<file path="config.mk">
export PLATFORM = asap7
export DESIGN_NAME = mem_wb_stage
export DESIGN_NICKNAME = d
export VERILOG_FILES = /design/src/rtl/mem_wb_stage.sv
export SDC_FILE = /design/constraint.sdc
export NUM_CORES = 1
export LEC_CHECK = 0
export BUFFER_PORTS_ARGS = -buffer_cell BUFx2_ASAP7_75t_R
export CORE_MARGIN = 1
export CORE_UTILIZATION = 57
export CORNER = TC
export CTS_CLUSTER_SIZE = 14
export DETAILED_ROUTE_END_ITERATION = 10
export PLACE_DENSITY = 0.89
export SETUP_SLACK_MARGIN = 40.0
export SYNTH_ARGS = -nofsm -noshare
export SYNTH_HDL_FRONTEND = slang
export SYNTH_SLANG_ARGS = --single-unit
</file>
<file path="constraint.sdc">
# times in ps, capacitances in fF
create_clock -name clk -period 455 [get_ports clk]
set_input_delay 22.75 -clock clk [delete_from_list [all_inputs] [get_ports clk]]
set_output_delay 22.75 -clock clk [all_outputs]
set_load 2 [all_outputs]
</file>
<file path="src/rtl/mem_wb_stage.sv">
// MEM stage with MEM/WB register: handshaked word loads/stores, upstream stall,
// alignment check and bus-timeout abort.
module mem_wb_stage #(
    parameter int unsigned TIMEOUT = 16
) (
    input  logic        clk,
    input  logic        rst,
    input  logic        MemWrite,
    input  logic        MemRead,
    input  logic        MemtoReg,
    input  logic        RegWrite,
    input  logic        R31toReg,
    input  logic        JaltoReg,
    input  logic [31:0] RD2,
    input  logic [31:0] alu,
    input  logic [4:0]  mux,
    output logic        dm_req,
    output logic        dm_we,
    output logic [31:0] dm_addr,
    output logic [31:0] dm_wdata,
    input  logic        dm_ack,
    input  logic [31:0] dm_rdata,
    output logic        stall,
    output logic        out_RegWrite,
    output logic        out_MemtoReg,
    output logic        out_R31toReg,
    output logic        out_JaltoReg,
    output logic [31:0] out_rdata,
    output logic [31:0] out_alu,
    output logic [4:0]  out_mux,
    output logic        out_misalign,
    output logic        out_bus_err
);

    localparam int unsigned CW = (TIMEOUT > 1) ? $clog2(TIMEOUT) : 1;

    typedef enum logic {IDLE, WAIT} state_t;

    state_t        state_q, state_d;
    logic [CW-1:0] cnt_q;

    // EX/MEM snapshot taken when a request issues
    logic          snap_mw_q, snap_mr_q, snap_m2r_q, snap_rw_q, snap_r31_q, snap_jal_q;
    logic [31:0]   snap_alu_q;
    logic [4:0]    snap_mux_q;

    logic          mem_op, aligned, timeout;
    logic          issue, misalign, complete, abort;

    assign mem_op  = MemRead | MemWrite;
    assign aligned = (alu[1:0] == 2'b00);
    assign timeout = (cnt_q == CW'(TIMEOUT - 1));

    always_ff @(posedge clk or negedge rst) begin
        if (!rst) begin
            state_q <= IDLE;
        end else begin
            state_q <= state_d;
        end
    end

    always_comb begin
        state_d = state_q;
        case (state_q)
            IDLE:    if (mem_op && aligned)  state_d = WAIT;
            WAIT:    if (dm_ack || timeout)  state_d = IDLE;
            default: state_d = IDLE;
        endcase
    end

    // Ack takes priority over timeout in the same cycle
    always_comb begin
        issue    = 1'b0;
        misalign = 1'b0;
        complete = 1'b0;
        abort    = 1'b0;
        stall    = 1'b0;
        case (state_q)
            IDLE: begin
                issue    = mem_op && aligned;
                misalign = mem_op && !aligned;
                stall    = issue;
            end
            WAIT: begin
                complete = dm_ack;
                abort    = !dm_ack && timeout;
                stall    = !dm_ack && !timeout;
            end
            default: ;
        endcase
    end

    always_ff @(posedge clk or negedge rst) begin
        if (!rst) begin
            cnt_q <= '0;
        end else if (issue) begin
            cnt_q <= '0;
        end else if (state_q == WAIT && stall) begin
            cnt_q <= cnt_q + CW'(1);
        end
    end

    always_ff @(posedge clk or negedge rst) begin
        if (!rst) begin
            dm_req   <= 1'b0;
            dm_we    <= 1'b0;
            dm_addr  <= '0;
            dm_wdata <= '0;
        end else if (issue) begin
            dm_req   <= 1'b1;
            dm_we    <= MemWrite;
            dm_addr  <= {alu[31:2], 2'b00};
            dm_wdata <= RD2;
        end else if (complete || abort) begin
            dm_req   <= 1'b0;
        end
    end

    always_ff @(posedge clk or negedge rst) begin
        if (!rst) begin
            snap_mw_q  <= 1'b0;
            snap_mr_q  <= 1'b0;
            snap_m2r_q <= 1'b0;
            snap_rw_q  <= 1'b0;
            snap_r31_q <= 1'b0;
            snap_jal_q <= 1'b0;
            snap_alu_q <= '0;
            snap_mux_q <= '0;
        end else if (issue) begin
            snap_mw_q  <= MemWrite;
            snap_mr_q  <= MemRead;
            snap_m2r_q <= MemtoReg;
            snap_rw_q  <= RegWrite;
            snap_r31_q <= R31toReg;
            snap_jal_q <= JaltoReg;
            snap_alu_q <= alu;
            snap_mux_q <= mux;
        end
    end

    always_ff @(posedge clk or negedge rst) begin
        if (!rst) begin
            out_RegWrite <= 1'b0;
            out_MemtoReg <= 1'b0;
            out_R31toReg <= 1'b0;
            out_JaltoReg <= 1'b0;
            out_rdata    <= '0;
            out_alu      <= '0;
            out_mux      <= '0;
            out_misalign <= 1'b0;
            out_bus_err  <= 1'b0;
        end else begin
            out_misalign <= 1'b0;
            out_bus_err  <= 1'b0;
            if (stall) begin
                // bubble: controls cleared, data held
                out_RegWrite <= 1'b0;
                out_MemtoReg <= 1'b0;
                out_R31toReg <= 1'b0;
                out_JaltoReg <= 1'b0;
            end else if (complete || abort) begin
                out_RegWrite <= snap_rw_q && complete;
                out_MemtoReg <= snap_m2r_q;
                out_R31toReg <= snap_r31_q;
                out_JaltoReg <= snap_jal_q;
                out_alu      <= snap_alu_q;
                out_mux      <= snap_mux_q;
                out_rdata    <= (complete && snap_mr_q && !snap_mw_q) ? dm_rdata : '0;
                out_bus_err  <= abort;
            end else begin
                out_RegWrite <= RegWrite && !misalign;
                out_MemtoReg <= MemtoReg;
                out_R31toReg <= R31toReg;
                out_JaltoReg <= JaltoReg;
                out_alu      <= alu;
                out_mux      <= mux;
                out_rdata    <= '0;
                out_misalign <= misalign;
            end
        end
    end

endmodule

</file>
==> results of run 1 <==
how the worst max path moves through the flow:
stage	slack, ps	from	end	cells past startpoint
CTS	50	state_q$_DFF_PN0_	stall	5
global route	29	cnt_q[2]$_DFFE_PN0P_	stall	5
floorplan	190	cnt_q[2]$_DFFE_PN0P_	out_alu[0]$_DFFE_PN0N_	6
finish	35	cnt_q[2]$_DFFE_PN0P_	stall	5
detailed placement	121	cnt_q[2]$_DFFE_PN0P_	out_alu[25]$_DFFE_PN0N_	5
global placement	125	cnt_q[2]$_DFFE_PN0P_	out_alu[30]$_DFFE_PN0N_	5
cell type report:
type | instances | area, sq um | share of cell area
Tie cell | 158 | 6.91 | 0.0448
Clock inverter | 9 | 0.744 | 0.00482
Multi-Input combinational cell | 327 | 33.1 | 0.215
Clock buffer | 22 | 4.10 | 0.0265
Sequential cell | 156 | 59.1 | 0.383
Inverter | 148 | 6.53 | 0.0423
Tap cell | 98 | 2.86 | 0.0185
Timing Repair Buffer | 553 | 40.9 | 0.265
registers in the layout, summed over array words and instances (netlist names), 4 cells and up:
register	count
cnt_q	4
snap_mux_q	5
snap_alu_q	32
out_alu	32
dm_wdata	32
out_rdata	32
out_mux	5
routing by layer:
layer | part of all wire | up-vias | global-route usage
M3 | 0.52 | 1148 | 0.305
M4 | 0.15 | 171 | 0.0504
M6 | 0 | 0 | 0
M7 | 0 | - | 0
M2 | 0.27 | 5144 | 0.300
M5 | 0.050 | 0 | 0.0450
M1 | - | 3399 | -
cells in the final DEF, fill, tap and decap left out, drive strengths merged:
cell       count
TIELO          2
OA33           1
XOR2           1
NAND2         37
DFFASRHQN    156
AOI22         37
AO22          33
OA21          43
NOR2          19
AND4           1
INV          157
AOI21          2
AND2           5
AND3          65
OR2            1
AO21          76
TIEHI        156
OR4            2
OR3            3
OR5            1
BUF          575
through the flow:
stage	area, sq um	setup WS (ps)
floorplan	112	190
finish	154	34.9
global route	154	29.2
CTS	150	49.7
global placement	128	125
detailed placement	128	121
worst reg2reg max path, stage delays in order (launching register included):
cell and delay, ps:
DFFASRHQNx1 76, OR4x1 60, AO21x2 75, BUFx6f 57, OA21x2 49, AOI22x1 14
cell families after synthesis:
family	count (synthesis)
xor+xnor	1
simple gates	134
buf+inv	227
flops	156
compound gates	192
other cells	2
repair_timing:
action / 4_1_cts / 5_1_grt
endpoints found under the setup margin: 1 / 1
hold buffers: 237 / 54
endpoints found under the hold margin: 227 / 82
resized for setup: 1 / 2
setup buffers: 0 / 3
power by group through the flow:
stage	registers (W)	logic (W)	clock network [W]
2_1_floorplan	0.000439	0.000222	0
3_3_place_gp	0.000444	0.000306	0
3_5_place_dp	0.000445	0.000309	0
4_1_cts	0.000438	0.000349	0.000349
5_1_grt	0.000443	0.000385	0.000364
6_report	0.000441	0.000371	0.000354
==> flow_summary.ini, run 1 <==
[run_status]
status = finished with violations
violations = negative hold slack

[pwr]
power_density_nw_per_um2 = 7550
power_frac_seq = 0.378
combPwrFrac = 0.318
power.switching_fraction = 0.341
power.internal_w = 0.000768
power_leakage_nw = 108
switchingPower_w = 0.000397
clockPowerShare = 0.304
power_w = 0.00117
vdd_drop_max_mv = 3.26

[critical_path]
required_ps = 432
r2r_start = cnt_q[2]$_DFFE_PN0P_
critPathTopFamily = buffers and inverters
rrSetupSlack_ps = 99
reg2reg_to = out_mux[1]$_DFFE_PN0N_
slowest_delay_ps = 76
crit_path_top_delay_cell = DFFASRHQNx1
crit_arrival_ps = 397
reg2regPathDepth = 5
cp_max_fo = 38
worst-setup-path-type = flop to output port
worstPathBufferInverterCount = 3
end_kind = output port
worstPathCellList = OR4x1 -> AOI22x1 -> INVx5 -> BUFx4f -> BUFx2
critPathLaunchType = flop

[detailed_routing]
dr_wl_m3_um = 1680
m4_wirelength_um = 487
antenna_left = 0
wl_m2_um = 877
drt-total-wl_um = 3210
viasPerCell = 6.70
detail_route.wl_per_cell_um = 2.18
drc_errors = 0
drt_iter0_drc = 232
via_count = 9862
firstDrtPassIters = 4

[floorplan]
initial_core_util = 0.587
dieArea_sq_um = 242
rows = 49
pin_count = 252
core_area_sq_um = 179
die_h_um = 15.6
die_x_um = 15.6

[final_layout]
areaGrowthSynthToFinish_pct = 47.1
nets = 1471
drive_gt1_frac = 0.465
final_cells = 1471
fin_util = 0.864
fill_cells = 607
num_antenna_cells = 0

[clock_tree]
clk_path_buf_depth = 2
clock-sinks = 156
cts_made_buffers = 17
clkTransAtPathRegs_ps = 16
cts-root-buf = BUFx4
cts_max_level = 4
clk_latency_ps = 84
cts_tree = done

[synth]
ys_types = 25
synth-xor-area-share = 0.00153
synth_area_sq_um = 105
ys_warn_count = 1
synthTopCellsByCount = DFFASRHQNx1 (156), INVx1 (147), AO21x1 (76)
synth_compound_area_frac = 0.202
ys_async_sr_fraction = 1.00
syn_inst = 712
synth.avg_cell_area_sq_um = 0.147
yosys.area_share.simple = 0.112
synth_fa_ha_area_frac = 0
synth_top_cell_by_area = DFFASRHQNx1
yosysMostFrequentCell = DFFASRHQNx1
synth-seq-cells = 156
synth_flop_cell = DFFASRHQNx1
synth_seq_area_share = 0.564
synth_area_leaders = DFFASRHQNx1 (56%), AO21x1 (6.3%), INVx1 (6.1%)
synth_comb_area_leader = compound AO/OA/AOI/OAI gates
yosys.area.top_type_share = 0.564

[place]
dp_hpwl_um = 1650
dp_cells = 1146
port_buffers = 249
place_congestion = 0.549

[global_routing]
grt_pass1_vias = 8642
grt_max_degree = 101
grt_first_pass_wirelength_um = 4480
grt_overflow = 0
grt_usage = 0.143

[sta]
fin_skew_ps = 6.27
hold_slack_ps = -14.8
setup_viol = 0
final_max_slew_viol_count = 0
rsz0062_at_grt = no
setup-tns-final_ps = 0
post-route-period-util = 0.923
finalHoldViolations = 5
timing.fmax_mhz = 2380
fin_crit_ps = 420
worstMarginPinSlew_ps = 300
max-slew-margin-rel = 0.0621

[run]
max_cap_violations = 0

[min_path]
hold_path_class = primary input to asynchronous set/reset pin
No activity file was read; power rests on OpenSTA's default activity.
==> inputs of run 2 (changes only) <==
--- a/config.mk
+++ b/config.mk
@@ -6,12 +6,14 @@
 export NUM_CORES = 1
 export LEC_CHECK = 0
 export BUFFER_PORTS_ARGS = -buffer_cell BUFx2_ASAP7_75t_R
+export CELL_PAD_IN_SITES_DETAIL_PLACEMENT = 0
+export CELL_PAD_IN_SITES_GLOBAL_PLACEMENT = 1
 export CORE_MARGIN = 1
-export CORE_UTILIZATION = 57
+export CORE_UTILIZATION = 44
 export CORNER = TC
 export CTS_CLUSTER_SIZE = 14
 export DETAILED_ROUTE_END_ITERATION = 10
-export PLACE_DENSITY = 0.89
+export PLACE_DENSITY = 0.88
 export SETUP_SLACK_MARGIN = 40.0
 export SYNTH_ARGS = -nofsm -noshare
 export SYNTH_HDL_FRONTEND = slang
==> flow_summary.ini, run 2 (same netlist as run 1, synthesis figures left out) <==
[sta]
setup_viol = 0
max-slew-margin-rel = 0.292
worstMarginPinSlew_ps = 227
fin_crit_ps = 380
finalHoldViolations = 0
final_max_slew_viol_count = 0
post-route-period-util = 0.836
fin_skew_ps = 4.67
timing.fmax_mhz = 2630
setup-tns-final_ps = 0
rsz0062_at_grt = no
hold_slack_ps = 1.99

[pwr]
power_density_nw_per_um2 = 7310
power_leakage_nw = 109
vdd_drop_max_mv = 2.54

[clock_tree]
clock-sinks = 156
postCtsSetupRepairBufs = 0
ctsHoldBuffers = 240
cts_made_buffers = 17
cts-root-buf = BUFx4
cts_resized = 0
clk_latency_ps = 83
cts_tree = done
cts_max_level = 4
clkTransAtPathRegs_ps = 15
clk_path_buf_depth = 2

[critical_path]
cp_max_fo = 22
critPathLaunchType = flop
worst-setup-path-type = flop to output port
end_kind = output port
crit_arrival_ps = 358
reg2regPathDepth = 5
required_ps = 432

[global_routing]
grt_usage = 0.106
grt_overflow = 0
grt_first_pass_wirelength_um = 4150
grt_max_degree = 79
grt_pass1_vias = 8266

[final_layout]
num_antenna_cells = 0
areaGrowthSynthToFinish_pct = 48.3
multi_input_area_sq_um = 33.1
drive_gt1_frac = 0.470
fill_cells = 1153
final_cell_mix = BUFx2 (558), DFFASRHQNx1 (156), TIEHIx1 (156)
regArea_sq_um = 59.1
layout_commonest_cell = BUFx2
nets = 1488

[floorplan]
pin_count = 252
initial_core_util = 0.451
die_h_um = 17.4
rows = 56
core_area_sq_um = 233
die_x_um = 17.4
dieArea_sq_um = 304

[detailed_routing]
viasPerCell = 6.07
via_count = 9106
drc_errors = 0
drt-total-wl_um = 2750
drt_iter0_drc = 251
detail_route.wl_per_cell_um = 1.83
antenna_left = 0
firstDrtPassIters = 4

[min_path]
hold_path_class = primary input to asynchronous set/reset pin

[place]
place_congestion = 0.536
port_buffers = 249
dp_hpwl_um = 1650

[run_status]
status = finished, final reports clean

[run]
max_cap_violations = 0
==> run 2: area by class of cell <==
class | instances | share of cell area
flip-flops and latches | 156 | 0.380
repair buffers | 570 | 0.270
tie cells | 158 | 0.0444
clock inverters | 6 | 0.00309
inverters | 148 | 0.0418
well taps | 112 | 0.0210
multi-input cells | 327 | 0.213
clock buffers | 22 | 0.0262
==> run 2: worst paths after layout <==
| kind | start | endpoint | slack, ps |
|---|---|---|---|
| setup / recovery | state_q$_DFF_PN0_ | stall | 75 |
| min in group clk | dm_ack | out_bus_err$_DFF_PN0_ | 4 |
| hold reg to reg | out_alu[6]$_DFFE_PN0N_ | out_alu[6]$_DFFE_PN0N_ | 57 |
| setup reg to reg | state_q$_DFF_PN0_ | dm_wdata[11]$_DFFE_PN0P_ | 103 |
| hold / removal | rst | out_alu[0]$_DFFE_PN0N_ | 2 |
| max in group asynchronous | rst | cnt_q[0]$_DFFE_PN0P_ | 361 |
==> run 2: per-stage QoR <==
stage / worst slack, ps / utilization / power (W) / area [sq um] / cells
after floorplan: 190 / - / 0.000662 / 112 / 868
after global placement: 110 / 0.552 / 0.000753 / 128 / 1163
after detailed placement: 104 / 0.552 / 0.000756 / 128 / 1163
after CTS: 80.2 / 0.647 / 0.00113 / 151 / 1431
after global routing: 63.4 / 0.668 / 0.00117 / 155 / 1499
final: 74.7 / 0.668 / 0.00114 / 155 / 1499
==> run 2: power by group <==
group,switching (W),internal [W]
Combinational,0.000185,0.000176
Clock,0.000150,0.000187
Sequential,0.0000376,0.000401
==> run 2: critical path: stages (launching register included) <==
cell and delay, ps:
DFFASRHQNx1 91, OA21x2 52, AOI22x1 32, INVx3 42, BUFx2 43
==> run 2: metal layers <==
layer / global-route usage / routed length (um) / up-vias
M3: 0.212 / 1360 / 726
M7: 0 / 0 / -
M1: - / - / 3430
M2: 0.236 / 934 / 4808
M6: 0 / 0 / 0
M5: 0.0318 / 106 / 0
M4: 0.0402 / 345 / 142
==> inputs of run 3 (changes only) <==
--- a/config.mk
+++ b/config.mk
@@ -5,15 +5,16 @@
 export SDC_FILE = /design/constraint.sdc
 export NUM_CORES = 1
 export LEC_CHECK = 0
+export ABC_AREA = 1
 export BUFFER_PORTS_ARGS = -buffer_cell BUFx2_ASAP7_75t_R
 export CELL_PAD_IN_SITES_DETAIL_PLACEMENT = 0
 export CELL_PAD_IN_SITES_GLOBAL_PLACEMENT = 1
 export CORE_MARGIN = 1
-export CORE_UTILIZATION = 44
+export CORE_UTILIZATION = 37
 export CORNER = TC
 export CTS_CLUSTER_SIZE = 14
 export DETAILED_ROUTE_END_ITERATION = 10
-export PLACE_DENSITY = 0.88
+export PLACE_DENSITY = 0.8
 export SETUP_SLACK_MARGIN = 40.0
 export SYNTH_ARGS = -nofsm -noshare
 export SYNTH_HDL_FRONTEND = slang
==> constraint.sdc (replaced) <==
# times in ps, capacitances in fF
create_clock -name clk -period 320 [get_ports clk]
set_input_delay 16 -clock clk [delete_from_list [all_inputs] [get_ports clk]]
set_output_delay 16 -clock clk [all_outputs]
set_load 2 [all_outputs]
==> flow_summary.ini, run 3 <==
[run_status]
status = finished, final reports clean

[synth]
synth.avg_cell_area_sq_um = 0.141
syn_inst = 774
synth_top_cell_by_area = DFFASRHQNx1
synth_area_leaders = DFFASRHQNx1 (54%), OAI21x1 (8.5%), INVx1 (7.2%)
ys_async_sr_fraction = 1.00
synth_area_sq_um = 109
yosys.area.top_type_share = 0.544
synth_seq_area_share = 0.544
synth_flop_cell = DFFASRHQNx1
ys_warn_count = 1
synth-seq-cells = 156
synthTopCellsByCount = INVx1 (179), DFFASRHQNx1 (156), NOR2x1 (85)
yosysMostFrequentCell = INVx1
ys_types = 21

[critical_path]
end_kind = output port
crit_arrival_ps = 285
worst-setup-path-type = flop to output port
required_ps = 304
critPathLaunchType = flop
cp_max_fo = 5

[clock_tree]
cts_tree = done
cts_made_buffers = 17
cts-root-buf = BUFx4
clk_latency_ps = 83
clk_path_buf_depth = 2
clock-sinks = 156
clkTransAtPathRegs_ps = 15
cts_max_level = 4

[floorplan]
die_h_um = 19.1
initial_core_util = 0.374
dieArea_sq_um = 367
pin_count = 252
core_area_sq_um = 291
rows = 63
die_x_um = 19.1

[sta]
final_max_slew_viol_count = 0
timing.final.ws_setup_ps = 18.7
rsz0062_at_grt = yes
finalHoldViolations = 0
fin_skew_ps = 4.59
worstMarginPinSlew_ps = 178
timing.fmax_mhz = 3320
post-route-period-util = 0.942
max-slew-margin-rel = 0.444
setup-tns-final_ps = 0
fin_crit_ps = 301
setup_viol = 0

[final_layout]
fill_cells = 1418
regArea_sq_um = 59.1
layout_commonest_cell = BUFx2
design_area_sq_um = 178
multi_input_area_sq_um = 37.1
final_cell_mix = BUFx2 (656), INVx1 (179), DFFASRHQNx1 (156), TIEHIx1 (156), OAI21x1 (79)
drive_gt1_frac = 0.501
areaGrowthSynthToFinish_pct = 63.8
nets = 1714
num_antenna_cells = 0

[detailed_routing]
detail_route.wl_per_cell_um = 1.75
firstDrtPassIters = 4
drt_iter0_drc = 176
via_count = 9828
viasPerCell = 5.64
antenna_left = 0
drc_errors = 0
drt-total-wl_um = 3050

[place]
place_congestion = 0.546
pre_cts_slack_ps = 29.1
port_buffers = 249
dp_hpwl_um = 1670
placed_cell_area_sq_um = 135

[pwr]
vdd_drop_max_mv = 4.68
power_density_nw_per_um2 = 10300
power_leakage_nw = 136

[global_routing]
grt_first_pass_wirelength_um = 4080
grt_max_degree = 153
grt_use_m2 = 0.190
grt_overflow = 0
use_m4 = 0.0331
grt_usage = 0.0862
use_m3 = 0.171
gr-max-usage-layer = M2
grt_pass1_vias = 8475

[min_path]
hold_path_class = primary input to flop

[run]
max_cap_violations = 0
==> run 3: area by class of cell <==
class,count,share of cell area
tie,158,0.0388
timing repair buffer,726,0.327
tap,126,0.0206
clock inverter,8,0.00385
clock buffer,23,0.0245
sequential,156,0.332
inverter,180,0.0443
multi-input combinational,365,0.208
==> run 3: worst max-delay path, cell delays in order (launching register included) <==
cell	delay [ps]
DFFASRHQNx1	76
INVx1	23
NAND2x1	16
AOI21x1	23
NOR2x2	19
INVx3	12
BUFx12f	17
BUFx6f	15
==> run 3: timing repair <==
item                                    4_1_cts  5_1_grt
endpoints found under the hold margin       184      109
gates resized for setup                      14       46
hold buffers                                260      156
gates cloned                                  1       15
endpoints found under the setup margin       38      121
setup buffers                                 5       25
pin swaps                                     1        7
==> run 3: metal layers <==
layer,wire length [um],vias to the layer above
M7,0,-
M2,1050,5247
M6,0,0
M4,310,151
M3,1550,620
M5,136,0
M1,-,3810
==> run 3: metrics by stage <==
| step | util | hold slack, ps | power [W] | std cells |
|---|---|---|---|---|
| 2_1_floorplan | - | -5.16 | 0.00100 | 930 |
| 3_3_place_gp | 0.462 | 38.4 | 0.00115 | 1249 |
| 3_5_place_dp | 0.462 | 38.6 | 0.00115 | 1249 |
| 4_1_cts | 0.548 | -46.6 | 0.00175 | 1546 |
| 5_1_grt | 0.612 | 0.936 | 0.00190 | 1742 |
| 6_report | 0.612 | 4.89 | 0.00184 | 1742 |
==> run 3: power breakdown <==
group | total, W | leakage (nW) | switching, W | internal, W
clock | 0.000517 | 7.22 | 0.000227 | 0.000290
combinational | 0.000672 | 103 | 0.000321 | 0.000351
sequential | 0.000652 | 25.8 | 0.0000713 | 0.000581
==> run 3: path summary, 6_finish.rpt <==
check                                         start                    endpoint  cells past startpoint  slack, ps
max                               state_q$_DFF_PN0_                       stall                      7         19
min                                         RD2[13]    dm_wdata[13]$_DFFE_PN0P_                      5          5
max reg2reg                       state_q$_DFF_PN0_   out_rdata[19]$_DFFE_PN0N_                      9         26
min reg2reg                out_rdata[1]$_DFFE_PN0N_    out_rdata[1]$_DFFE_PN0N_                      1         55
max in group asynchronous                       rst  snap_alu_q[19]$_DFFE_PN0P_                      5        224
min in group asynchronous                       rst  snap_alu_q[14]$_DFFE_PN0P_                      5         13
==> run 3: cell families after synthesis <==
family / Yosys count / synth area share
simple gates: 173 / 0.140
compound gates: 192 / 0.195
flops: 156 / 0.544
buf+inv: 251 / 0.121
other cells: 2 / 0.000804
